The PDK used here is ASAP7 with modified .lib files: the timing, capacitance and power values were changed, while the .lef, .gds and wire RC files are unchanged. All results below are for the modified .lib, and differ from what the original PDK gives.

===== src/rtl/period_meter.sv =====
// rtl/period_meter.sv - millisecond period measurement of an asynchronous pulse input
module period_meter #(
  parameter int TICKS_PER_MS = 100_000
) (
  input  logic        clk,
  input  logic        rst,
  input  logic        enable,
  input  logic        pulse_in,
  output logic [15:0] period,
  output logic        period_valid,
  output logic        overflow,
  output logic        busy
);

  localparam logic [1:0]  ST_IDLE    = 2'd0;
  localparam logic [1:0]  ST_ARMED   = 2'd1;
  localparam logic [1:0]  ST_MEASURE = 2'd2;
  localparam logic [16:0] SUB_LAST   = 17'(TICKS_PER_MS - 1);
  localparam logic [15:0] MS_MAX     = 16'hFFFF;

  logic        r_s1;
  logic        r_s2;
  logic        r_s3;
  logic [1:0]  r_state;
  logic [16:0] r_sub;
  logic [15:0] r_ms;
  logic [15:0] r_period;
  logic        r_valid;
  logic        r_overflow;
  logic        r_busy;

  logic        w_rise;
  logic        w_sub_wrap;
  logic        w_sat;

  // s2 is the synchronized level, s3 its previous value; a 0->1 step is one edge
  assign w_rise     = r_s2 & ~r_s3;
  assign w_sub_wrap = (r_sub == SUB_LAST);
  // Last tick of the 0xFFFF-th millisecond: no room left to count further
  assign w_sat      = w_sub_wrap && (r_ms == MS_MAX);

  assign period       = r_period;
  assign period_valid = r_valid;
  assign overflow     = r_overflow;
  assign busy         = r_busy;

  // Two-flop synchronizer plus history flop for rising-edge detection
  always_ff @(posedge clk) begin
    if (rst) begin
      r_s1 <= 1'b0;
      r_s2 <= 1'b0;
      r_s3 <= 1'b0;
    end else begin
      r_s1 <= pulse_in;
      r_s2 <= r_s1;
      r_s3 <= r_s2;
    end
  end

  // Control FSM, millisecond counters and result registers
  always_ff @(posedge clk) begin
    if (rst) begin
      r_state    <= ST_IDLE;
      r_sub      <= '0;
      r_ms       <= '0;
      r_period   <= '0;
      r_valid    <= 1'b0;
      r_overflow <= 1'b0;
      r_busy     <= 1'b0;
    end else begin
      r_valid <= 1'b0;
      if (!enable) begin
        // Disable wins over any edge; results are kept for the consumer
        r_state <= ST_IDLE;
        r_sub   <= '0;
        r_ms    <= '0;
        r_busy  <= 1'b0;
      end else begin
        case (r_state)
          ST_IDLE: begin
            r_state <= ST_ARMED;
            r_sub   <= '0;
            r_ms    <= '0;
            r_busy  <= 1'b0;
          end
          ST_ARMED: begin
            r_sub <= '0;
            r_ms  <= '0;
            if (w_rise) begin
              r_state <= ST_MEASURE;
              r_busy  <= 1'b1;
            end
          end
          ST_MEASURE: begin
            if (w_rise) begin
              // An edge on the saturation tick still reports a normal result
              r_period   <= r_ms;
              r_overflow <= 1'b0;
              r_valid    <= 1'b1;
              r_sub      <= '0;
              r_ms       <= '0;
            end else if (w_sat) begin
              // Give up on this interval; the next edge starts a fresh one
              r_period   <= MS_MAX;
              r_overflow <= 1'b1;
              r_valid    <= 1'b1;
              r_sub      <= '0;
              r_ms       <= '0;
              r_state    <= ST_ARMED;
              r_busy     <= 1'b0;
            end else if (w_sub_wrap) begin
              r_sub <= '0;
              r_ms  <= r_ms + 16'd1;
            end else begin
              r_sub <= r_sub + 17'd1;
            end
          end
          default: begin
            r_state <= ST_IDLE;
            r_sub   <= '0;
            r_ms    <= '0;
            r_busy  <= 1'b0;
          end
        endcase
      end
    end
  end

endmodule


===== config.mk =====
export PLATFORM = asap7
export DESIGN_NAME = period_meter
export DESIGN_NICKNAME = d
export VERILOG_FILES = /design/src/rtl/period_meter.sv
export SDC_FILE = /design/constraint.sdc
export NUM_CORES = 1
export LEC_CHECK = 0
export BUFFER_PORTS_ARGS = -buffer_cell BUFx2_ASAP7_75t_R
export CAP_MARGIN = 5
export CORE_ASPECT_RATIO = 1.1
export CORE_MARGIN = 1.5
export CORE_UTILIZATION = 59
export CORNER = TC
export CTS_BUF_LIST = BUFx16f_ASAP7_75t_R
export CTS_CLUSTER_SIZE = 8
export DETAILED_ROUTE_END_ITERATION = 8
export HOLD_SLACK_MARGIN = 12.0
export PLACE_DENSITY = 0.81
export SLEW_MARGIN = 10
export SYNTH_ARGS = -nofsm -noshare
export SYNTH_HDL_FRONTEND = slang
export SYNTH_SLANG_ARGS = --single-unit
export TC_NLDM_LIB_FILES = /design/modified/asap7sc7p5t_AO_RVT_TT_nldm_211120.lib /design/modified/asap7sc7p5t_INVBUF_RVT_TT_nldm_220122.lib /design/modified/asap7sc7p5t_OA_RVT_TT_nldm_211120.lib /design/modified/asap7sc7p5t_SIMPLE_RVT_TT_nldm_211120.lib /design/modified/asap7sc7p5t_SEQ_RVT_TT_nldm_220123.lib

===== constraint.sdc =====
# times in ps, capacitances in fF
create_clock -name clk -period 420 [get_ports clk]
set_input_delay 63 -clock clk [delete_from_list [all_inputs] [get_ports clk]]
set_output_delay 63 -clock clk [all_outputs]
set_load 0.5 [all_outputs]

===== asap7_excerpts/config.mk =====
# From asap7/config.mk (excerpt)
# A value set with ?= is a default, which the design's own settings replace.
export DONT_USE_CELLS          = *x1p*_ASAP7* *xp*_ASAP7*
export DONT_USE_CELLS          += SDF* ICG*
export IO_PLACER_H             ?= M4
export IO_PLACER_V             ?= M5
export MIN_ROUTING_LAYER       ?= M2
export MIN_CLK_ROUTING_LAYER   ?= M4
export MAX_ROUTING_LAYER       ?= M7

===== asap7_excerpts/tech.lef =====
# From asap7/lef/asap7_tech_1x_201209.lef (excerpt)
LAYER M1
  TYPE ROUTING ;
  DIRECTION VERTICAL ;
  PITCH 0.036 ;
  WIDTH 0.018 ;
END M1
LAYER M2
  TYPE ROUTING ;
  DIRECTION HORIZONTAL ;
  WIDTH 0.018 ;
  PITCH 0.045 0.036 ;
END M2
LAYER M3
  TYPE ROUTING ;
  DIRECTION VERTICAL ;
  PITCH 0.036 ;
  WIDTH 0.018 ;
END M3
LAYER M4
  TYPE ROUTING ;
  DIRECTION HORIZONTAL ;
  PITCH 0.048 ;
  WIDTH 0.024 ;
END M4
LAYER M5
  TYPE ROUTING ;
  DIRECTION VERTICAL ;
  PITCH 0.048 ;
  WIDTH 0.024 ;
END M5
LAYER M6
  TYPE ROUTING ;
  DIRECTION HORIZONTAL ;
  PITCH 0.064 ;
  WIDTH 0.032 ;
END M6
LAYER M7
  TYPE ROUTING ;
  DIRECTION VERTICAL ;
  PITCH 0.064 ;
  WIDTH 0.032 ;
  TYPE ROUTING ;
  DIRECTION VERTICAL ;
END M7
# From asap7/lef/asap7sc7p5t_28_R_1x_220121a.lef (excerpt)
SITE asap7sc7p5t
  CLASS CORE ;
  SIZE 0.054 BY 0.270 ;
END asap7sc7p5t

===== asap7_excerpts/setRC.tcl =====
# From asap7/setRC.tcl (excerpt)
# kohm/um and fF/um, for estimates until the routed wires are extracted.
set_layer_rc -layer M2 -resistance 4.62311E-02 -capacitance 1.84542E-01
set_layer_rc -layer M3 -resistance 3.63251E-02 -capacitance 1.53955E-01
set_layer_rc -layer M4 -resistance 2.03083E-02 -capacitance 1.89434E-01
set_layer_rc -layer M5 -resistance 1.93005E-02 -capacitance 1.71593E-01
set_layer_rc -layer M6 -resistance 1.18619E-02 -capacitance 1.76146E-01
set_layer_rc -layer M7 -resistance 1.25311E-02 -capacitance 1.47030E-01
set_wire_rc -signal -resistance 3.23151E-02 -capacitance 1.73323E-01
set_wire_rc -clock -resistance 5.13971E-02 -capacitance 1.44549E-01

===== asap7_excerpts/modified/cells.lib =====
/* modified .lib: these are not the original PDK's values */
/* Excerpt of the modified library that the flow read. It holds, for a selection of cell families,
   the type with the most instances after synthesis of the first run. It also covers part of the
   worst setup path after synthesis of the first run. Delay tables are given for some arcs of that
   path, cut to the rows and columns near its slews and loads. Where several tables fit an arc's
   edges, the slowest sets its delay; tables that set no delay on this path are left out. The other
   tables are samples, cut to their first index points. Units and nominal conditions, the same in
   each file, are given once. Everything else is left out. */
/* /design/modified/asap7sc7p5t_AO_RVT_TT_nldm_211120.lib (modified) */
library (asap7sc7p5t_AO_RVT_TT_nldm_211120) {
  delay_model : table_lookup;
  capacitive_load_unit (1,ff);
  leakage_power_unit : "1pW";
  time_unit : "1ps";
  voltage_unit : "1V";
  nom_voltage : 0.7;
  lu_table_template (delay_template_7x7_x1) {
    variable_1 : input_net_transition;
    variable_2 : total_output_net_capacitance;
  }
  power_lut_template (power_template_7x7_x1) {
    variable_1 : input_transition_time;
    variable_2 : total_output_net_capacitance;
  }
  cell (AOI221x1_ASAP7_75t_R) {
    area : 0.20412;
    leakage_power () {
      value : 66.9377;
    }
    pin (Y) {
      direction : output;
      function : "(!A1 * !B1 * !C) + (!A1 * !B2 * !C) + (!A2 * !B1 * !C) + (!A2 * !B2 * !C)";
      max_capacitance : 46.08;
      timing () {
        related_pin : "A1";
        timing_sense : negative_unate;
        timing_type : combinational;
        cell_rise (delay_template_7x7_x1) {
          index_1 ("5, 10, 20");
          index_2 ("0.72, 1.44");
          values ( \
            "13.0133, 16.916", \
            "14.2105, 18.1456", \
            "16.2359, 20.1914" \
          );
        }
      }
      internal_power () {
        related_pin : "C";
        when : "(!A1 * !A2 * !B1 * !B2)";
        rise_power (power_template_7x7_x1) {
          index_1 ("5, 10, 20");
          index_2 ("0.72, 1.44, 2.88");
          values ( \
            "0.164811, 0.167273, 0.168008", \
            "0.161243, 0.162466, 0.163332", \
            "0.158463, 0.160364, 0.162836" \
          );
        }
      }
    }
    pin (A1) {
      direction : input;
      capacitance : 0.873454;
    }
    pin (A2) {
      direction : input;
      capacitance : 0.827107;
    }
    pin (B1) {
      direction : input;
      capacitance : 0.87314;
    }
    pin (B2) {
      direction : input;
      capacitance : 0.832694;
    }
    pin (C) {
      direction : input;
      capacitance : 0.860561;
    }
  }
}
/* /design/modified/asap7sc7p5t_INVBUF_RVT_TT_nldm_220122.lib (modified) */
library (asap7sc7p5t_INVBUF_RVT_TT_nldm_211120) {
  lu_table_template (delay_template_7x7_x1) {
    variable_1 : input_net_transition;
    variable_2 : total_output_net_capacitance;
  }
  cell (BUFx2_ASAP7_75t_R) {
    area : 0.0729;
    leakage_power () {
      value : 118.691;
    }
    pin (Y) {
      direction : output;
      function : "A";
      max_capacitance : 92.16;
    }
    pin (A) {
      direction : input;
      capacitance : 0.528936;
    }
  }
  cell (BUFx3_ASAP7_75t_R) {
    area : 0.08748;
    pin (Y) {
      direction : output;
      function : "A";
      max_capacitance : 92.16;
      timing () {
        related_pin : "A";
        timing_sense : positive_unate;
        timing_type : combinational;
        cell_fall (delay_template_7x7_x1) {
          index_1 ("10, 20");
          index_2 ("1.44, 2.88, 5.76");
          values ( \
            "13.933, 15.6305, 18.4859", \
            "16.7371, 18.4197, 21.2593" \
          );
        }
      }
    }
    pin (A) {
      direction : input;
      capacitance : 0.623294;
    }
  }
  cell (INVx1_ASAP7_75t_R) {
    area : 0.04374;
    leakage_power () {
      value : 39.3923;
    }
    pin (Y) {
      direction : output;
      function : "!A";
      max_capacitance : 46.08;
      timing () {
        related_pin : "A";
        timing_sense : negative_unate;
        timing_type : combinational;
        cell_rise (delay_template_7x7_x1) {
          index_1 ("5, 10, 20");
          index_2 ("0.72, 1.44");
          values ( \
            "5.45665, 7.77459", \
            "6.87249, 9.17656", \
            "9.15863, 12.0622" \
          );
        }
      }
    }
    pin (A) {
      direction : input;
      capacitance : 0.440149;
    }
  }
}
/* /design/modified/asap7sc7p5t_OA_RVT_TT_nldm_211120.lib (modified) */
library (asap7sc7p5t_OA_RVT_TT_nldm_211120) {
  lu_table_template (delay_template_7x7_x1) {
    variable_1 : input_net_transition;
    variable_2 : total_output_net_capacitance;
  }
  cell (OAI21x1_ASAP7_75t_R) {
    area : 0.11664;
    leakage_power () {
      value : 121.874;
    }
    pin (Y) {
      direction : output;
      function : "(!A1 * !A2) + (!B)";
      max_capacitance : 46.08;
      timing () {
        related_pin : "A1";
        timing_sense : negative_unate;
        timing_type : combinational;
        cell_rise (delay_template_7x7_x1) {
          index_1 ("5, 10, 20");
          index_2 ("0.72, 1.44");
          values ( \
            "8.3686, 10.6769", \
            "9.59737, 11.9289", \
            "12.1461, 14.5986" \
          );
        }
      }
    }
    pin (A1) {
      direction : input;
      capacitance : 0.88992;
    }
    pin (A2) {
      direction : input;
      capacitance : 0.761998;
    }
    pin (B) {
      direction : input;
      capacitance : 1.00055;
    }
  }
}
/* /design/modified/asap7sc7p5t_SIMPLE_RVT_TT_nldm_211120.lib (modified) */
library (asap7sc7p5t_SIMPLE_RVT_TT_nldm_211120) {
  lu_table_template (delay_template_7x7_x1) {
    variable_1 : input_net_transition;
    variable_2 : total_output_net_capacitance;
  }
  power_lut_template (power_template_7x7_x1) {
    variable_1 : input_transition_time;
    variable_2 : total_output_net_capacitance;
  }
  cell (AND2x2_ASAP7_75t_R) {
    area : 0.08748;
    pin (Y) {
      direction : output;
      function : "(A * B)";
      max_capacitance : 92.16;
      timing () {
        related_pin : "B";
        timing_sense : positive_unate;
        timing_type : combinational;
        cell_rise (delay_template_7x7_x1) {
          index_1 ("5, 10");
          index_2 ("1.44, 2.88, 5.76");
          values ( \
            "20.3568, 24.1497, 30.7572", \
            "22.0941, 25.8798, 32.4638" \
          );
        }
      }
    }
    pin (A) {
      direction : input;
      capacitance : 0.497826;
    }
    pin (B) {
      direction : input;
      capacitance : 0.542112;
    }
  }
  cell (AND3x1_ASAP7_75t_R) {
    area : 0.08748;
    leakage_power () {
      value : 53.4028;
    }
    pin (Y) {
      direction : output;
      function : "(A * B * C)";
      max_capacitance : 46.08;
      internal_power () {
        related_pin : "C";
        rise_power (power_template_7x7_x1) {
          index_1 ("5, 10");
          index_2 ("0.72, 1.44, 2.88");
          values ( \
            "0.0490364, 0.0511754, 0.0534745", \
            "0.0474239, 0.0494649, 0.0517778" \
          );
        }
      }
    }
    pin (A) {
      direction : input;
      capacitance : 0.607448;
    }
    pin (B) {
      direction : input;
      capacitance : 0.569605;
    }
    pin (C) {
      direction : input;
      capacitance : 0.568859;
    }
  }
  cell (NAND2x1_ASAP7_75t_R) {
    area : 0.08748;
    leakage_power () {
      value : 62.9525;
    }
    pin (Y) {
      direction : output;
      function : "(!A) + (!B)";
      max_capacitance : 46.08;
      timing () {
        related_pin : "A";
        timing_sense : negative_unate;
        timing_type : combinational;
        cell_rise (delay_template_7x7_x1) {
          index_1 ("5, 10, 20");
          index_2 ("0.72, 1.44, 2.88");
          values ( \
            "10.0658, 12.9411, 18.5491", \
            "11.7297, 14.6994, 20.2887", \
            "15.2782, 18.1919, 23.8505" \
          );
        }
      }
    }
    pin (A) {
      direction : input;
      capacitance : 1.03969;
    }
    pin (B) {
      direction : input;
      capacitance : 1.03985;
    }
  }
  cell (NOR2x1_ASAP7_75t_R) {
    area : 0.08748;
    leakage_power () {
      value : 82.8834;
    }
    pin (Y) {
      direction : output;
      function : "(!A * !B)";
      max_capacitance : 46.08;
      timing () {
        related_pin : "A";
        timing_sense : negative_unate;
        timing_type : combinational;
        cell_rise (delay_template_7x7_x1) {
          index_1 ("5, 10");
          index_2 ("0.72, 1.44, 2.88");
          values ( \
            "7.69181, 10.017, 14.5977", \
            "8.93795, 11.2815, 15.886" \
          );
        }
      }
    }
    pin (A) {
      direction : input;
      capacitance : 0.741006;
    }
    pin (B) {
      direction : input;
      capacitance : 0.752713;
    }
  }
  cell (OR3x1_ASAP7_75t_R) {
    area : 0.08748;
    leakage_power () {
      value : 72.1141;
    }
    pin (Y) {
      direction : output;
      function : "(A) + (B) + (C)";
      max_capacitance : 46.08;
    }
    pin (A) {
      direction : input;
      capacitance : 0.461377;
    }
    pin (B) {
      direction : input;
      capacitance : 0.431388;
    }
    pin (C) {
      direction : input;
      capacitance : 0.431611;
    }
  }
  cell (OR4x1_ASAP7_75t_R) {
    area : 0.10206;
    pin (Y) {
      direction : output;
      function : "(A) + (B) + (C) + (D)";
      max_capacitance : 46.08;
      timing () {
        related_pin : "D";
        timing_sense : positive_unate;
        timing_type : combinational;
        cell_fall (delay_template_7x7_x1) {
          index_1 ("20, 40, 80");
          index_2 ("0.72, 1.44, 2.88, 5.76");
          values ( \
            "35.5941, 39.2653, 45.2028, 55.1435", \
            "38.6651, 42.3256, 48.233, 58.1707", \
            "43.0724, 46.8473, 52.9889, 63.089" \
          );
        }
      }
    }
    pin (A) {
      direction : input;
      capacitance : 0.465016;
    }
    pin (B) {
      direction : input;
      capacitance : 0.430447;
    }
    pin (C) {
      direction : input;
      capacitance : 0.427266;
    }
    pin (D) {
      direction : input;
      capacitance : 0.442441;
    }
  }
  cell (OR5x1_ASAP7_75t_R) {
    area : 0.11664;
    pin (Y) {
      direction : output;
      function : "(A) + (B) + (C) + (D) + (E)";
      max_capacitance : 46.08;
      timing () {
        related_pin : "A";
        timing_sense : positive_unate;
        timing_type : combinational;
        cell_fall (delay_template_7x7_x1) {
          index_1 ("40, 80, 160");
          index_2 ("0.72, 1.44, 2.88");
          values ( \
            "40.5581, 44.4939, 51.0061", \
            "48.6699, 52.8482, 59.4985", \
            "60.6585, 64.8386, 71.5075" \
          );
        }
      }
    }
    pin (A) {
      direction : input;
      capacitance : 0.402996;
    }
    pin (B) {
      direction : input;
      capacitance : 0.36634;
    }
    pin (C) {
      direction : input;
      capacitance : 0.365045;
    }
    pin (D) {
      direction : input;
      capacitance : 0.365536;
    }
    pin (E) {
      direction : input;
      capacitance : 0.394636;
    }
  }
  cell (XOR2x2_ASAP7_75t_R) {
    area : 0.16038;
    leakage_power () {
      value : 134.005;
    }
    pin (Y) {
      direction : output;
      function : "(A * !B) + (!A * B)";
      max_capacitance : 92.16;
      timing () {
        related_pin : "B";
        timing_sense : negative_unate;
        timing_type : combinational;
        when : "A";
        cell_rise (delay_template_7x7_x1) {
          index_1 ("5, 10, 20");
          index_2 ("1.44, 2.88");
          values ( \
            "30.9078, 34.5086", \
            "32.5612, 36.1622", \
            "35.8524, 39.453" \
          );
        }
      }
    }
    pin (A) {
      direction : input;
      capacitance : 0.828753;
    }
    pin (B) {
      direction : input;
      capacitance : 0.874828;
    }
  }
}
/* /design/modified/asap7sc7p5t_SEQ_RVT_TT_nldm_220123.lib (modified) */
library (asap7sc7p5t_SEQ_RVT_TT_nldm_220123) {
  lu_table_template (delay_template_7x7) {
    variable_1 : input_net_transition;
    variable_2 : total_output_net_capacitance;
  }
  power_lut_template (passive_power_template_7x1) {
    variable_1 : input_transition_time;
  }
  cell (DFFHQNx1_ASAP7_75t_R) {
    area : 0.2916;
    leakage_power () {
      value : 190.682;
    }
    pin (QN) {
      direction : output;
      function : "IQN";
      max_capacitance : 46.08;
      timing () {
        related_pin : "CLK";
        timing_sense : non_unate;
        timing_type : rising_edge;
        cell_fall (delay_template_7x7) {
          index_1 ("5, 10, 20");
          index_2 ("1.44, 2.88, 5.76");
          values ( \
            "55.692, 64.8394, 78.5083", \
            "57.6032, 66.7514, 80.4208", \
            "61.2033, 70.3497, 84.0225" \
          );
        }
      }
    }
    pin (CLK) {
      direction : input;
      capacitance : 0.346557;
      internal_power () {
        when : "(!D * !QN)";
        fall_power (passive_power_template_7x1) {
          index_1 ("5, 10, 20");
          values ( \
            "0.338564, 0.336539, 0.333059" \
          );
        }
      }
    }
    pin (D) {
      direction : input;
      capacitance : 0.40794;
    }
    ff (IQN,IQNN) {
      clocked_on : "CLK";
      next_state : "!D";
    }
  }
}

(results with the modified .lib)
==> The excerpt's cells in the synthesized netlist of the first run <==
{ "synth_cells_by_type": {"columns": ["cell", "n", "total_area_um2"], "rows": [
  ["DFFHQNx1", 56, 16.330],
  ["INVx1", 30, 1.312],
  ["AND3x1", 25, 2.187],
  ["OR3x1", 17, 1.487],
  ["AOI221x1", 16, 3.266],
  ["AND2x2", 16, 1.400],
  ["NAND2x1", 13, 1.137],
  ["XOR2x2", 11, 1.764],
  ["OAI21x1", 9, 1.050],
  ["OR4x1", 9, 0.919],
  ["BUFx2", 7, 0.510],
  ["OR5x1", 6, 0.700],
  ["BUFx3", 3, 0.262],
  ["NOR2x1", 3, 0.262],
  ["other types (9)", 20, 2.245],
  ["all cells", 241, 34.832]
]} }

==> Worst setup path after synthesis of the first run, arc by arc <==
Ideal clock, no wire load.
{ "synth_launch": {"path_kind": "register -> register", "launch_clock_arrival_ps": 0.0} }
{ "synth_path_arcs": {"columns": ["cell", "pins", "edges", "input_transition_ps", "fanout", "load_cap_fF", "arc_delay_ps", "t_out_ps"], "rows": [
  ["DFFHQNx1", "CLK->QN", "rise->fall", 0.0, 5, 3.18, 64.3, 64.3],
  ["OR5x1", "A->Y", "fall->fall", 40.5, 1, 0.62, 40.1, 104.5],
  ["BUFx3", "A->Y", "fall->fall", 14.0, 6, 3.52, 17.4, 121.8],
  ["OR4x1", "C->Y", "fall->fall", 9.7, 5, 2.88, 42.9, 164.7],
  ["OR4x1", "D->Y", "fall->fall", 26.1, 5, 2.95, 46.4, 211.0],
  ["OR4x1", "D->Y", "fall->fall", 26.4, 2, 1.43, 40.2, 251.2],
  ["XOR2x2", "B->Y", "fall->rise", 17.3, 1, 0.54, 32.7, 283.9],
  ["AND2x2", "B->Y", "rise->rise", 8.5, 1, 0.41, 18.9, 302.8]
]} }
{ "synth_capture": {"arrival_ps": 302.8, "required_time_ps": 401.8, "path_slack_ps": 99.0} }

(results with the modified .lib)
==> impl.org, run 1 <==
** Clocking
- The tree is rooted in a BUFx16f_ASAP7_75t_R.
- TritonCTS built the clock tree.
- The later pin in the worst-skew pair is clocked with a latency of 30 ps.
- In this run the number of H-tree levels came out at 2.
- Gates resized during post-CTS repair numbered 0.
- Number of clock sinks :: 56
- Max Root-Sink Buffers :: 2
- Hold buffer count at CTS :: 0
- Buffers added to address setup during post-CTS repair amount to 0.
- Clock slew seen by the registers of the worst setup and hold paths :: 9 ps
- Total CTS buffers :: 5

** GRT
- The via count of the first global-routing pass came to 1967.
- Global routing used 5.715% of the available tracks.
- Maximum number of pins on one net before global-route repair :: 22
- For this run the aggregate overflow at the end of global routing stands at 0.
- Wire length of the first global-routing pass :: 882 um

** Setup path
- Crit path arrival time :: 348 ps
- Crit path required time :: 435 ps
- R2r startpoint :: r_sub[0]
- Max stage delay cell, worst path :: DFFHQNx1_ASAP7_75t_R
- The worst setup path is of the reg2reg kind.
- Sum of buffers and inverters on the critical path :: 0
- Worst Path Max Fanout :: 6
- Crit-path most repeated cell :: OR4x1_ASAP7_75t_R
- Worst Setup End Kind :: flop
- Crit. Startpoint :: r_sub[0]
- In this design, the stage delay of the slowest critical-path cell is 69 ps.
- The worst setup path is launched from a flop.
- Walking the worst path, the cells encountered are OR5x1 -> OR4x1 -> OR4x1 -> OR4x1 -> XOR2x2 -> AND2x2.
- Cell family with the largest share of critical-path delay :: simple AND/OR/NAND/NOR gates

** Synth
- Post-synthesis net count :: 245
- The cell area that synthesis handed to floorplanning was 34.83 sq um.
- Sequential share of the synthesized area :: 46.88%
- By area the synthesized netlist is led by DFFHQNx1_ASAP7_75t_R, AOI221x1_ASAP7_75t_R, AND3x1_ASAP7_75t_R, XOR2x2_ASAP7_75t_R, OR3x1_ASAP7_75t_R.
- The netlist uses 23 different library cells.
- The share of synthesized area in the top cell type comes to 46.88%.
- Post-synth top flop :: DFFHQNx1_ASAP7_75t_R
- Post-synthesis instance total :: 241
- Summed over all instances, the cell type with the most area after synthesis is DFFHQNx1_ASAP7_75t_R.
- For this run, the number of Yosys warnings is 1.
- Average cell area after synthesis :: 0.1445 sq um
- Counting flops and latches in the post-synthesis netlist gives 56.
- For this run, asynchronously set or reset flops after synthesis account for 0%.

** Floorplanning
- The core region is 57.08 sq um.
- DIE AREA :: 114.2 sq um
- Width of the die :: 10.33 um
- In this run the vertical extent of the chip is 11.06 um.
- Placement row count :: 29
- Effective utilization at floorplan :: 61.02%
- Pin placement for this block handled 23 I/O pins.

** Drt
- Wire segments on M4 add up to 31 um in the final route.
- DRC violation total after the first TritonRoute iteration :: 50
- Wirelength, routed :: 497 um
- Detailed-routing wirelength on M2 :: 225 um
- Using the TritonRoute via totals, the vias-per-cell ratio works out to 6.580.
- Detailed routing inserted a total of 2099 vias.
- ANT nets after route :: 0
- Uppermost metal layer occupied by signal nets :: M5
- Summed over all nets, wire length on M3 after detailed routing comes to 229 um.
- In the routed design, unresolved DRC markers number 0.
- Drt wl/cell :: 1.558 um
- For this run, the detailed router's first-pass iteration total came to 2.

** Timing
- The final max-slew violation count came to 0.
- After routing, the total negative slack on setup checks comes to 0 ps.
- The routed design could run at a clock period as short as 333.3 ps.
- Setup violations remaining at the end of the flow were counted as 0.
- The final number of hold-violating endpoints is 0.
- Between clock sinks in the finished design, the worst skew comes to 2.216 ps.
- Based on the critical path, the design can be clocked at up to 3000 MHz.
- For the pin with the worst max-slew slack, the measured transition is 172.5 ps.
- Hold_ws :: 48.45 ps
- The worst pin sits at a relative slew slack of 46.09%.
- Final cycle utilization of the critical path :: 79.36%
- Unrepaired setup endpoints after global routing :: no

** Placed design
- Port buffering added 22 buffers.
- GP Congestion :: 0.5161
- Detailed placer's ending HPWL :: 353.5 um

** Hold path
- Hold path start :: pulse_in
- Tightest Hold Check Type :: in2reg

** Final layout
- Measured on the finished design, the core utilization comes to 68.15%.
- The multi-input combinational cells in the finished layout cover a total of 16.01 sq um.
- Fraction of layout instances using a drive strength above 1 :: 27.97%
- The area growth from synthesis to layout is 11.68%.
- Summing all flip-flop and latch instances after layout gives 16.33 sq um.
- Commonest cells after routing, fill and taps aside :: DFFHQNx1_ASAP7_75t_R, INVx1_ASAP7_75t_R, AND3x1_ASAP7_75t_R
- At the end of the flow, the number of nets in the layout was 264.
- Commonest non-fill, non-tap cell in the layout :: DFFHQNx1_ASAP7_75t_R
- The filler cells instantiated in the layout total 294.
- The repair_antennas step left the layout with diodes totalling 0.

** Power and ir drop
- The analysis attributes to net switching a power of 0.00004859 W.
- Internal power component :: 0.0001792 W
- Power per cell area :: 5857 mW/mm^2
- Leakage dissipation :: 26.32 nW
- Of the total power, registers draw 41.8%.
- Worst vdd ir :: 2132 uV
- Summing internal, switching and leakage power gives 0.0002278 W.
- Part of the total power dissipated in combinational logic :: 1.4%
- Proportion of total power due to net switching :: 21.33%
- Clock power frac :: 56.8%

** Outcome
- The run finished with clean final reports.

** Flow run
- Max-cap violations in this run came to 0.
==> per-stage QoR <==
stage          area, sq um  std cells  setup WS, ps
6_report             38.90        319         86.67
5_1_grt              38.90        319         75.31
4_1_cts              38.90        319         87.25
3_5_place_dp         37.12        311         84.85
3_3_place_gp         37.12        311         90.57
2_1_floorplan        34.83        241         99.01
==> cell families (layout without fill, tap and decap cells) <==
| kind of cell | count (synthesis) | in the layout | share of synthesized area [%] |
|---|---|---|---|
| xor+xnor | 12 | 12 | 5.525 |
| simple gates | 98 | 98 | 25.49 |
| flops | 56 | 56 | 46.88 |
| compound gates | 33 | 33 | 14.94 |
| buf+inv | 42 | 62 | 7.158 |
==> power groups by stage <==
stage / Clock (W) / Combinational [W] / Sequential [W]
after global placement: 0 / 0.00000320 / 0.0000970
after global routing: 0.000136 / 0.00000340 / 0.0000952
after CTS: 0.000130 / 0.00000321 / 0.0000954
final: 0.000129 / 0.00000320 / 0.0000953
after floorplan: 0 / 0.00000254 / 0.0000970
after detailed placement: 0 / 0.00000320 / 0.0000970
==> worst register-to-register path, stage delays in order (launching register included) <==
cell	delay, ps
DFFHQNx1_ASAP7_75t_R	69
OR5x1_ASAP7_75t_R	56
OR4x1_ASAP7_75t_R	50
OR4x1_ASAP7_75t_R	49
OR4x1_ASAP7_75t_R	42
XOR2x2_ASAP7_75t_R	33
AND2x2_ASAP7_75t_R	19
==> routing by layer <==
| layer | global-route usage [%] | vias up |
|---|---|---|
| M1 | - | 863 |
| M2 | 13.94 | 1141 |
| M3 | 10.54 | 82 |
| M4 | 1.972 | 13 |
| M5 | 1.383 | 0 |
| M6 | 0 | 0 |
| M7 | 0 | - |
==> cells in the mapped netlist (6+ instances only) <==
cell type and n:
OR2x2_ASAP7_75t_R 9, OR3x1_ASAP7_75t_R 17, DFFHQNx1_ASAP7_75t_R 56, OR5x1_ASAP7_75t_R 6, OAI21x1_ASAP7_75t_R 9, AND2x2_ASAP7_75t_R 16, INVx1_ASAP7_75t_R 30, XOR2x2_ASAP7_75t_R 11
BUFx2_ASAP7_75t_R 7, AOI221x1_ASAP7_75t_R 16, NAND2x1_ASAP7_75t_R 13, OR4x1_ASAP7_75t_R 9, AND3x1_ASAP7_75t_R 25
==> state kept, by name, indices dropped and copies added, names as in the netlist <==
| register | count |
|---|---|
| period_valid | 1 |
| overflow | 1 |
| period | 16 |
| r_s2 | 1 |
| r_s3 | 1 |
| r_s1 | 1 |
| r_ms | 16 |
| r_state | 2 |
| r_sub | 17 |
==> path summary, 6_finish.rpt <==
| path | end | slack, ps | cells after the start |
|---|---|---|---|
| setup / recovery | r_sub[16] | 87 | 6 |
| hold / removal | r_s1 | 48 | 2 |
| setup reg to reg | r_sub[16] | 87 | 6 |
| hold reg to reg | r_s2 | 49 | 1 |
==> area by class of cell <==
| class | instances | share of cell area [%] |
|---|---|---|
| multi-input cells | 143 | 41.15 |
| flip-flops and latches | 56 | 41.98 |
| inverters | 30 | 3.373 |
| clock buffers | 5 | 4.123 |
| well taps | 58 | 4.348 |
| repair buffers | 24 | 4.573 |
| clock inverters | 3 | 0.4498 |
(Power assumes the default switching activity.)
==> inputs of run 2 (changes only) <==
==> constraint.sdc (replaced) <==
# times in ps, capacitances in fF
create_clock -name clk -period 315 [get_ports clk]
set_input_delay 47.25 -clock clk [delete_from_list [all_inputs] [get_ports clk]]
set_output_delay 47.25 -clock clk [all_outputs]
set_load 0.5 [all_outputs]
(results with the modified .lib)
==> impl.org, run 2 (synthesis results as in run 1) <==
** Outcome
- The run finished with clean final reports.

** Power and ir drop
- The switching part of the total power is 22.45% (+1.1 points).
- Leakage dissipation :: 29.42 nW (+12%)
- The sequential share of power is 40.8% (-1.0 points).
- Part of the total power dissipated in combinational logic :: 1.5% (about the same)
- The power density over cell area was 7653 mW/mm^2 (+31%).
- Power spent charging and discharging nets :: 0.00006983 W (+44%)
- The maximum vdd drop was 3147 uV (+48%).
- The share of power burned in the clock network was 57.7% (+0.9 points).
- The internal power contribution was 0.0002412 W (+35%).

** Floorplanning
- DIE AREA :: 114.2 sq um (unchanged)
- The number of rows created at floorplan came to 29 (unchanged).
- The die span in x came to 10.33 um (unchanged).
- Effective utilization at floorplan :: 61.02% (unchanged)
- The die boundary height came to 11.06 um (unchanged).
- The placeable core region was 57.08 sq um (unchanged).
- IO Pins :: 23 (unchanged)

** Setup path
- R2r startpoint :: r_sub[2]
- Crit path required time :: 331 ps (-104 ps)
- The flop-to-flop setup slack is 22 ps (-65 ps).
- Worst Path Max Fanout :: 18 (+12)
- The worst setup path is launched from a flop.
- The slowest stage of the critical path belongs to the cell DFFHQNx1_ASAP7_75t_R.
- The worst register-to-register path ends at r_ms[12].
- Crit-path most repeated cell :: OR5x1_ASAP7_75t_R
- Depth of the most critical reg-to-reg path :: 6 (unchanged)
- Crit path arrival time :: 309 ps (-39 ps)
- The delay of the slowest critical-path stage came to 62 ps (-8 ps).
- Worst path cell trace :: OR5x1 -> OR4x1 -> BUFx3 -> OR5x1 -> XOR2x2 -> AND2x2
- The number of buffer and inverter instances along the worst setup path came to 1 (+1).
- STA classifies the critical path endpoint as a flop.
- The kind of cell with the highest combined delay along the critical path is simple AND/OR/NAND/NOR gates.
- The worst setup path is of the reg2reg kind.

** Flow run
- The number of max-capacitance violations reported is 0 (unchanged).

** Drt
- The routed wire length came to 512 um (+3.0%).
- The total length of routed M3 wires came to 246 um (+7.4%).
- Detailed-routing wirelength on M2 :: 221 um (-1.8%)
- The detailed-route wire length per cell came to 1.528 um (-1.9%).
- Via count :: 2118 (+0.91%)
- The total DRC errors in the routed layout is 0 (unchanged).
- The first-pass iteration count of the detailed router is 2 (unchanged).
- DRC violation total after the first TritonRoute iteration :: 38 (-24%)
- Amount of wire on M4 after detailed routing :: 31 um (unchanged)
- Vias per Instance :: 6.322 (-3.9%)
- ANT nets after route :: 0 (unchanged)

** Final layout
- From synthesis to final layout, the design area changed by 16.70%.
- The flip-flop count of the largest register, all copies and words added was 17 (unchanged).
- Register name with the most flops :: r_sub
- In the layout the commonest cells are DFFHQNx1_ASAP7_75t_R, INVx1_ASAP7_75t_R, AND3x1_ASAP7_75t_R.
- The proportion of layout cells with a drive suffix above 1 was 32.13% (+4.2 points).
- Commonest non-fill, non-tap cell in the layout :: DFFHQNx1_ASAP7_75t_R
- The utilization after layout is 71.21% (+3.1 points).
- The diode insertion count for antenna repair is 0 (unchanged).
- Net count reported at finish :: 280 (+6.1%)

** Placed design
- Post-Place Worst Slack :: 20.21 ps (-64.64 ps)
- Detailed placer's ending HPWL :: 370.4 um (+4.8%)
- GP Congestion :: 0.5212 (+0.99%)
- The count of buffers from port buffering is 22 (unchanged).

** Timing
- Final-report hold violation count :: 0 (unchanged)
- # setup viols final :: 0 (unchanged)
- Final WS setup :: 21.83 ps (-64.84 ps)
- Fmax :: 3411 MHz (+14%)
- The final critical path time including I/O delays and setup was 293.2 ps (-40.16 ps).
- Final cycle utilization of the critical path :: 93.07% (+14 points)
- Slew Limit Headroom :: 79.81% (+34 points)
- Setup Skew :: 3.091 ps (+0.8751 ps)
- The final max-slew violation count was 0 (unchanged).
- Slew @ Worst Pin :: 64.59 ps (-107.9 ps)
- Unrepaired setup endpoints after global routing :: no

** Clocking
- TritonCTS clock tree :: built
- Clock root cell :: BUFx16f_ASAP7_75t_R
- The clock latency of the later-clocked register in the worst-skew pair is 31 ps (about the same).
- The number of gates resized after CTS came to 0 (unchanged).
- The number of clock sinks was 56 (unchanged).
- The count of H-tree levels built during CTS came to 2 (unchanged).
- The clock input transition at the sequential cells of the worst setup and hold paths was 10 ps (about the same).
- Hold buffer count at CTS :: 0 (unchanged)
- Post CTS Setup Buffer Count :: 0 (unchanged)
- Total CTS buffers :: 5 (unchanged)
- Max Root-Sink Buffers :: 2 (unchanged)

** Hold path
- The worst hold path terminates at r_s1.
- The worst hold path stage count was 2 (unchanged).
- Tightest Hold Check Type :: in2reg
- The startpoint identified for the worst hold timing path is pulse_in.

** GRT
- Total routing usage reported by global routing :: 5.772% (+0.057 points)
- The overall overflow remaining after global route was 0 (unchanged).
- The maximum number of pins on one net before global-route repair came to 21 (-4.5%).
- Wire length of the first global-routing pass :: 878 um (-0.45%)
- Vias in the first global route :: 1990 (+1.2%)
[run 2: cell types whose count changed in the layout (fill, tap and decap cells not counted), sizes merged]
| cell | before | now |
|---|---|---|
| CKINVDC | 0 | 1 |
| INV | 33 | 32 |
| BUF | 29 | 45 |
[run 2: through the flow]
| step | cell area, sq um | hold WS [ps] | instances | TNS, ps | power [W] |
|---|---|---|---|---|---|
| after detailed placement | 38.58 | 49.24 | 327 | 0 | 0.0001341 |
| after CTS | 40.65 | 33.70 | 335 | 0 | 0.0003128 |
| after global placement | 38.58 | 48.86 | 327 | 0 | 0.0001340 |
| final | 40.65 | 33.27 | 335 | 0 | 0.0003111 |
| after floorplan | 34.83 | 47.56 | 241 | -2.494 | 0.0001327 |
| after global routing | 40.65 | 31.97 | 335 | 0 | 0.0003184 |
[run 2: worst register-to-register path, stage by stage (launching register included)]
cell,delay [ps]
DFFHQNx1_ASAP7_75t_R,62
OR5x1_ASAP7_75t_R,50
OR4x1_ASAP7_75t_R,39
BUFx3_ASAP7_75t_R,25
OR5x1_ASAP7_75t_R,51
XOR2x2_ASAP7_75t_R,35
AND2x2_ASAP7_75t_R,19
[run 2: per-layer routing]
metal / vias to the layer above / share of wire (%) / track usage (%)
M1: 895 / - / -
M2: 1138 / 43 / 12.77
M3: 69 / 48 / 11.56
M4: 16 / 6.1 / 2.042
M5: 0 / 2.3 / 1.638
M6: 0 / 0 / 0
M7: - / 0 / 0
[run 2: final cells by class]
type | instances | area, sq um
fill | 296 | 16.43
multi-input combinational | 143 | 16.01
inverter | 30 | 1.312
tap | 58 | 1.691
clock inverter | 3 | 0.4666
clock buffer | 5 | 1.604
timing repair buffer | 40 | 3.237
sequential | 56 | 16.33
[run 2: how the worst max path moves through the flow]
stage / start / end / cells past startpoint
final: r_sub[2] / r_ms[12] / 6
after global routing: r_sub[2] / r_sub[16] / 6
after CTS: r_sub[2] / r_ms[12] / 6
after detailed placement: r_sub[2] / r_ms[12] / 6
after global placement: r_sub[3] / r_ms[12] / 6
after floorplan: r_sub[0] / r_sub[16] / 7
[run 2: power groups by stage]
stage	clock [W]	sequential [W]	combinational, W
final	0.000180	0.000127	0.00000463
after global routing	0.000187	0.000127	0.00000489
after CTS	0.000181	0.000127	0.00000468
after detailed placement	0	0.000129	0.00000467
after global placement	0	0.000129	0.00000462
after floorplan	0	0.000129	0.00000338
==> inputs of run 3 (changes only) <==
--- a/config.mk
+++ b/config.mk
@@ -8,14 +8,14 @@
 export BUFFER_PORTS_ARGS = -buffer_cell BUFx2_ASAP7_75t_R
 export CAP_MARGIN = 5
 export CORE_ASPECT_RATIO = 1.1
-export CORE_MARGIN = 1.5
-export CORE_UTILIZATION = 59
+export CORE_UTILIZATION = 63
 export CORNER = TC
 export CTS_BUF_LIST = BUFx16f_ASAP7_75t_R
 export CTS_CLUSTER_SIZE = 8
 export DETAILED_ROUTE_END_ITERATION = 8
 export HOLD_SLACK_MARGIN = 12.0
-export PLACE_DENSITY = 0.81
+export PLACE_DENSITY = 0.85
+export SKIP_LAST_GASP = 1
 export SLEW_MARGIN = 10
 export SYNTH_ARGS = -nofsm -noshare
 export SYNTH_HDL_FRONTEND = slang
==> constraint.sdc (replaced) <==
# times in ps, capacitances in fF
create_clock -name clk -period 359 [get_ports clk]
set_input_delay 53.85 -clock clk [delete_from_list [all_inputs] [get_ports clk]]
set_output_delay 53.85 -clock clk [all_outputs]
set_load 0.5 [all_outputs]
(results with the modified .lib)
==> impl.org, run 3 (synthesis results as in run 1) <==
** Clocking
- The number of gates resized after CTS came to 0 (unchanged).
- The number of buffers added for setup after CTS came to 0 (unchanged).
- The clock input transition at the sequential cells of the worst setup and hold paths came to 8 ps (-2 ps).
- The clock latency of the later-clocked register in the worst-skew pair was 31 ps (about the same).
- Max Root-Sink Buffers :: 2 (unchanged)
- The number of buffers inserted by hold repair at cts is 0 (unchanged).
- Total CTS buffers :: 5 (unchanged)
- Number of levels the H-tree was split into :: 2 (unchanged)
- Clock tree synthesis selected as its root buffer the cell BUFx16f_ASAP7_75t_R.
- TritonCTS built the clock tree.
- The number of clock sinks was 56 (unchanged).

** Timing
- The final critical path time including I/O delays and setup came to 329.6 ps (+36.43 ps).
- The relative max-transition margin came to 70.72% (-9.1 points).
- Final Slew Violations :: 0 (unchanged)
- The pin slew with the least headroom to its limit was 93.69 ps (+29.10 ps).
- Setup repair after global routing left no endpoint under its margin.
- # setup viols final :: 0 (unchanged)
- The maximum achievable frequency is 3034 MHz (-11%).
- Final cycle utilization of the critical path :: 91.81% (-1.3 points)
- The final setup TNS came to 0 ps (unchanged).
- The setup slack after layout came to 29.40 ps (+7.574 ps).
- The worst clock skew was 2.673 ps (-0.4179 ps).
- The final number of hold-violating endpoints came to 0 (unchanged).

** Setup path
- Crit path arrival time :: 345 ps (+36 ps)
- Worst Path Max Fanout :: 6 (-12)
- Crit-path most repeated cell :: OR4x1_ASAP7_75t_R
- By startpoint and endpoint, the worst setup path is classified as reg2reg.
- The worst setup path is launched from a flop.
- Slowest cell delay on critical path :: 65 ps (+3 ps)
- Max stage delay cell, worst path :: DFFHQNx1_ASAP7_75t_R
- STA classifies the critical path endpoint as a flop.
- Cell family with the largest share of critical-path delay :: simple AND/OR/NAND/NOR gates
- The number of buffer and inverter instances along the worst setup path came to 0 (-1).
- The required time at the endpoint of the critical path came to 375 ps (+43 ps).
- Worst path cell trace :: OR5x1 -> OR4x1 -> OR4x1 -> OR4x1 -> XOR2x2 -> AND2x2

** Drt
- Number of detailed-routing iterations run before antenna repair :: 2 (unchanged)
- Vias per Instance :: 6.451 (+2.0%)
- Drt wl/cell :: 1.515 um (-0.85%)
- Remaining routing DRC violations :: 0 (unchanged)
- DRC violation total after the first TritonRoute iteration :: 55 (+45%)
- The M4 wire length is 35 um (+13%).
- Detailed-routing wirelength on M2 :: 202 um (-8.6%)
- Wirelength, routed :: 491 um (-4.1%)
- Signal routing reaches up to M5.
- M3 routed WL :: 245 um (-0.41%)
- The number of routed nets with antenna violations is 0 (unchanged).
- Via count :: 2090 (-1.3%)

** Floorplanning
- Core area :: 53.07 sq um (-7.0%)
- Placement row count :: 28 (-3.4%)
- The effective utilization at floorplan came to 65.63% (+4.6 points).
- The number of top-level design ports was 23 (unchanged).
- Height of the chip :: 9.798 um (-11%)
- The area of the die is 89.05 sq um (-22%).
- Width of the die :: 9.089 um (-12%)

** Placed design
- Total of buffers placed on input and output ports :: 22 (unchanged)
- GP Congestion :: 0.5107 (-2.0%)
- The post-placement setup slack is 26.16 ps (+5.950 ps).
- Number of placed instances with taps included :: 317 (-3.1%)
- The detailed placer's ending HPWL came to 363.5 um (-1.9%).

** Final layout
- Number of standard cells in the final layout excluding fillers :: 324 (-3.3%)
- Fraction of layout instances using a drive strength above 1 :: 29.85% (-2.3 points)
- Counting flops per register, the top entry is r_sub.
- Synthesis-to-layout area growth :: 13.52%
- Number of flip-flops in the largest register :: 17 (unchanged)
- The layout net count was 272 (-2.9%).
- Antenna cells :: 0 (unchanged)
- Leaving out fill and tap cells, the most frequent cell in the layout is DFFHQNx1_ASAP7_75t_R.
- In the layout the commonest cells are DFFHQNx1_ASAP7_75t_R, INVx1_ASAP7_75t_R, AND3x1_ASAP7_75t_R.

** Power and ir drop
- Power per cell area :: 6711 mW/mm^2 (-12%)
- The maximum vdd drop came to 2829 uV (-10%).
- The leakage power summed over all cells is 27.80 nW (-5.5%).

** GRT
- The all-layer global routing usage was 7.164% (+1.4 points).
- The maximum number of pins on one net before global-route repair came to 21 (unchanged).
- Wire length of the first global-routing pass :: 821 um (-6.5%)
- The via count of the first global-routing pass was 1922 (-3.4%).
- The overall overflow remaining after global route was 0 (unchanged).

** Flow run
- Max-capacitance violation count :: 0 (unchanged)

** Outcome
- The run finished with clean final reports.

** Hold path
- The min-delay analysis places its worst path in the category in2reg.
-- run 3: changes by cell type in the layout (fill, tap and decap cells not counted), sizes merged --
cell	delta
BUF	-8
CKINVDC	-1
-- run 3: layer usage --
| layer | vias up | global-route usage, % |
|---|---|---|
| M3 | 63 | 13.78 |
| M2 | 1133 | 16.67 |
| M1 | 878 | - |
| M5 | 0 | 1.656 |
| M7 | - | 0 |
| M6 | 0 | 0 |
| M4 | 16 | 2.976 |
-- run 3: final cells by class --
class,instances,area [sq um]
Sequential cell,56,16.33
Multi-Input combinational cell,143,16.01
Fill cell,275,13.53
Timing Repair Buffer,32,2.537
Tap cell,56,1.633
Clock buffer,5,1.604
Inverter,30,1.312
Clock inverter,2,0.1166
-- run 3: power by group --
part | internal (W) | switching, W | leakage, nW
clock | 0.0000967 | 0.0000531 | 2.30
sequential | 0.000111 | 0.000000320 | 10.2
combinational | 0.00000128 | 0.00000272 | 15.3
total | 0.000209 | 0.0000561 | 27.8
-- run 3: worst reg2reg max path: stages, from the launching register on --
cell	delay, ps
DFFHQNx1_ASAP7_75t_R	65
OR5x1_ASAP7_75t_R	58
OR4x1_ASAP7_75t_R	49
OR4x1_ASAP7_75t_R	49
OR4x1_ASAP7_75t_R	42
XOR2x2_ASAP7_75t_R	34
AND2x2_ASAP7_75t_R	19
-- run 3: final timing paths --
path                  from        end  slack (ps)  depth (start not counted)
setup / recovery  r_sub[1]  r_sub[16]          29                          6
setup reg to reg  r_sub[1]  r_sub[16]          29                          6
hold reg to reg       r_s1       r_s2          48                          1
hold / removal    pulse_in       r_s1          40                          2
-- run 3: per-stage QoR --
step	utilization, %	hold WS (ps)	power, W	area, sq um
2_1_floorplan	-	47.56	0.0001165	34.83
5_1_grt	74.51	38.63	0.0002712	39.54
4_1_cts	74.51	39.71	0.0002659	39.54
6_report	74.51	39.51	0.0002653	39.54
3_3_place_gp	71.26	48.41	0.0001175	37.82
3_5_place_dp	71.26	48.44	0.0001175	37.82
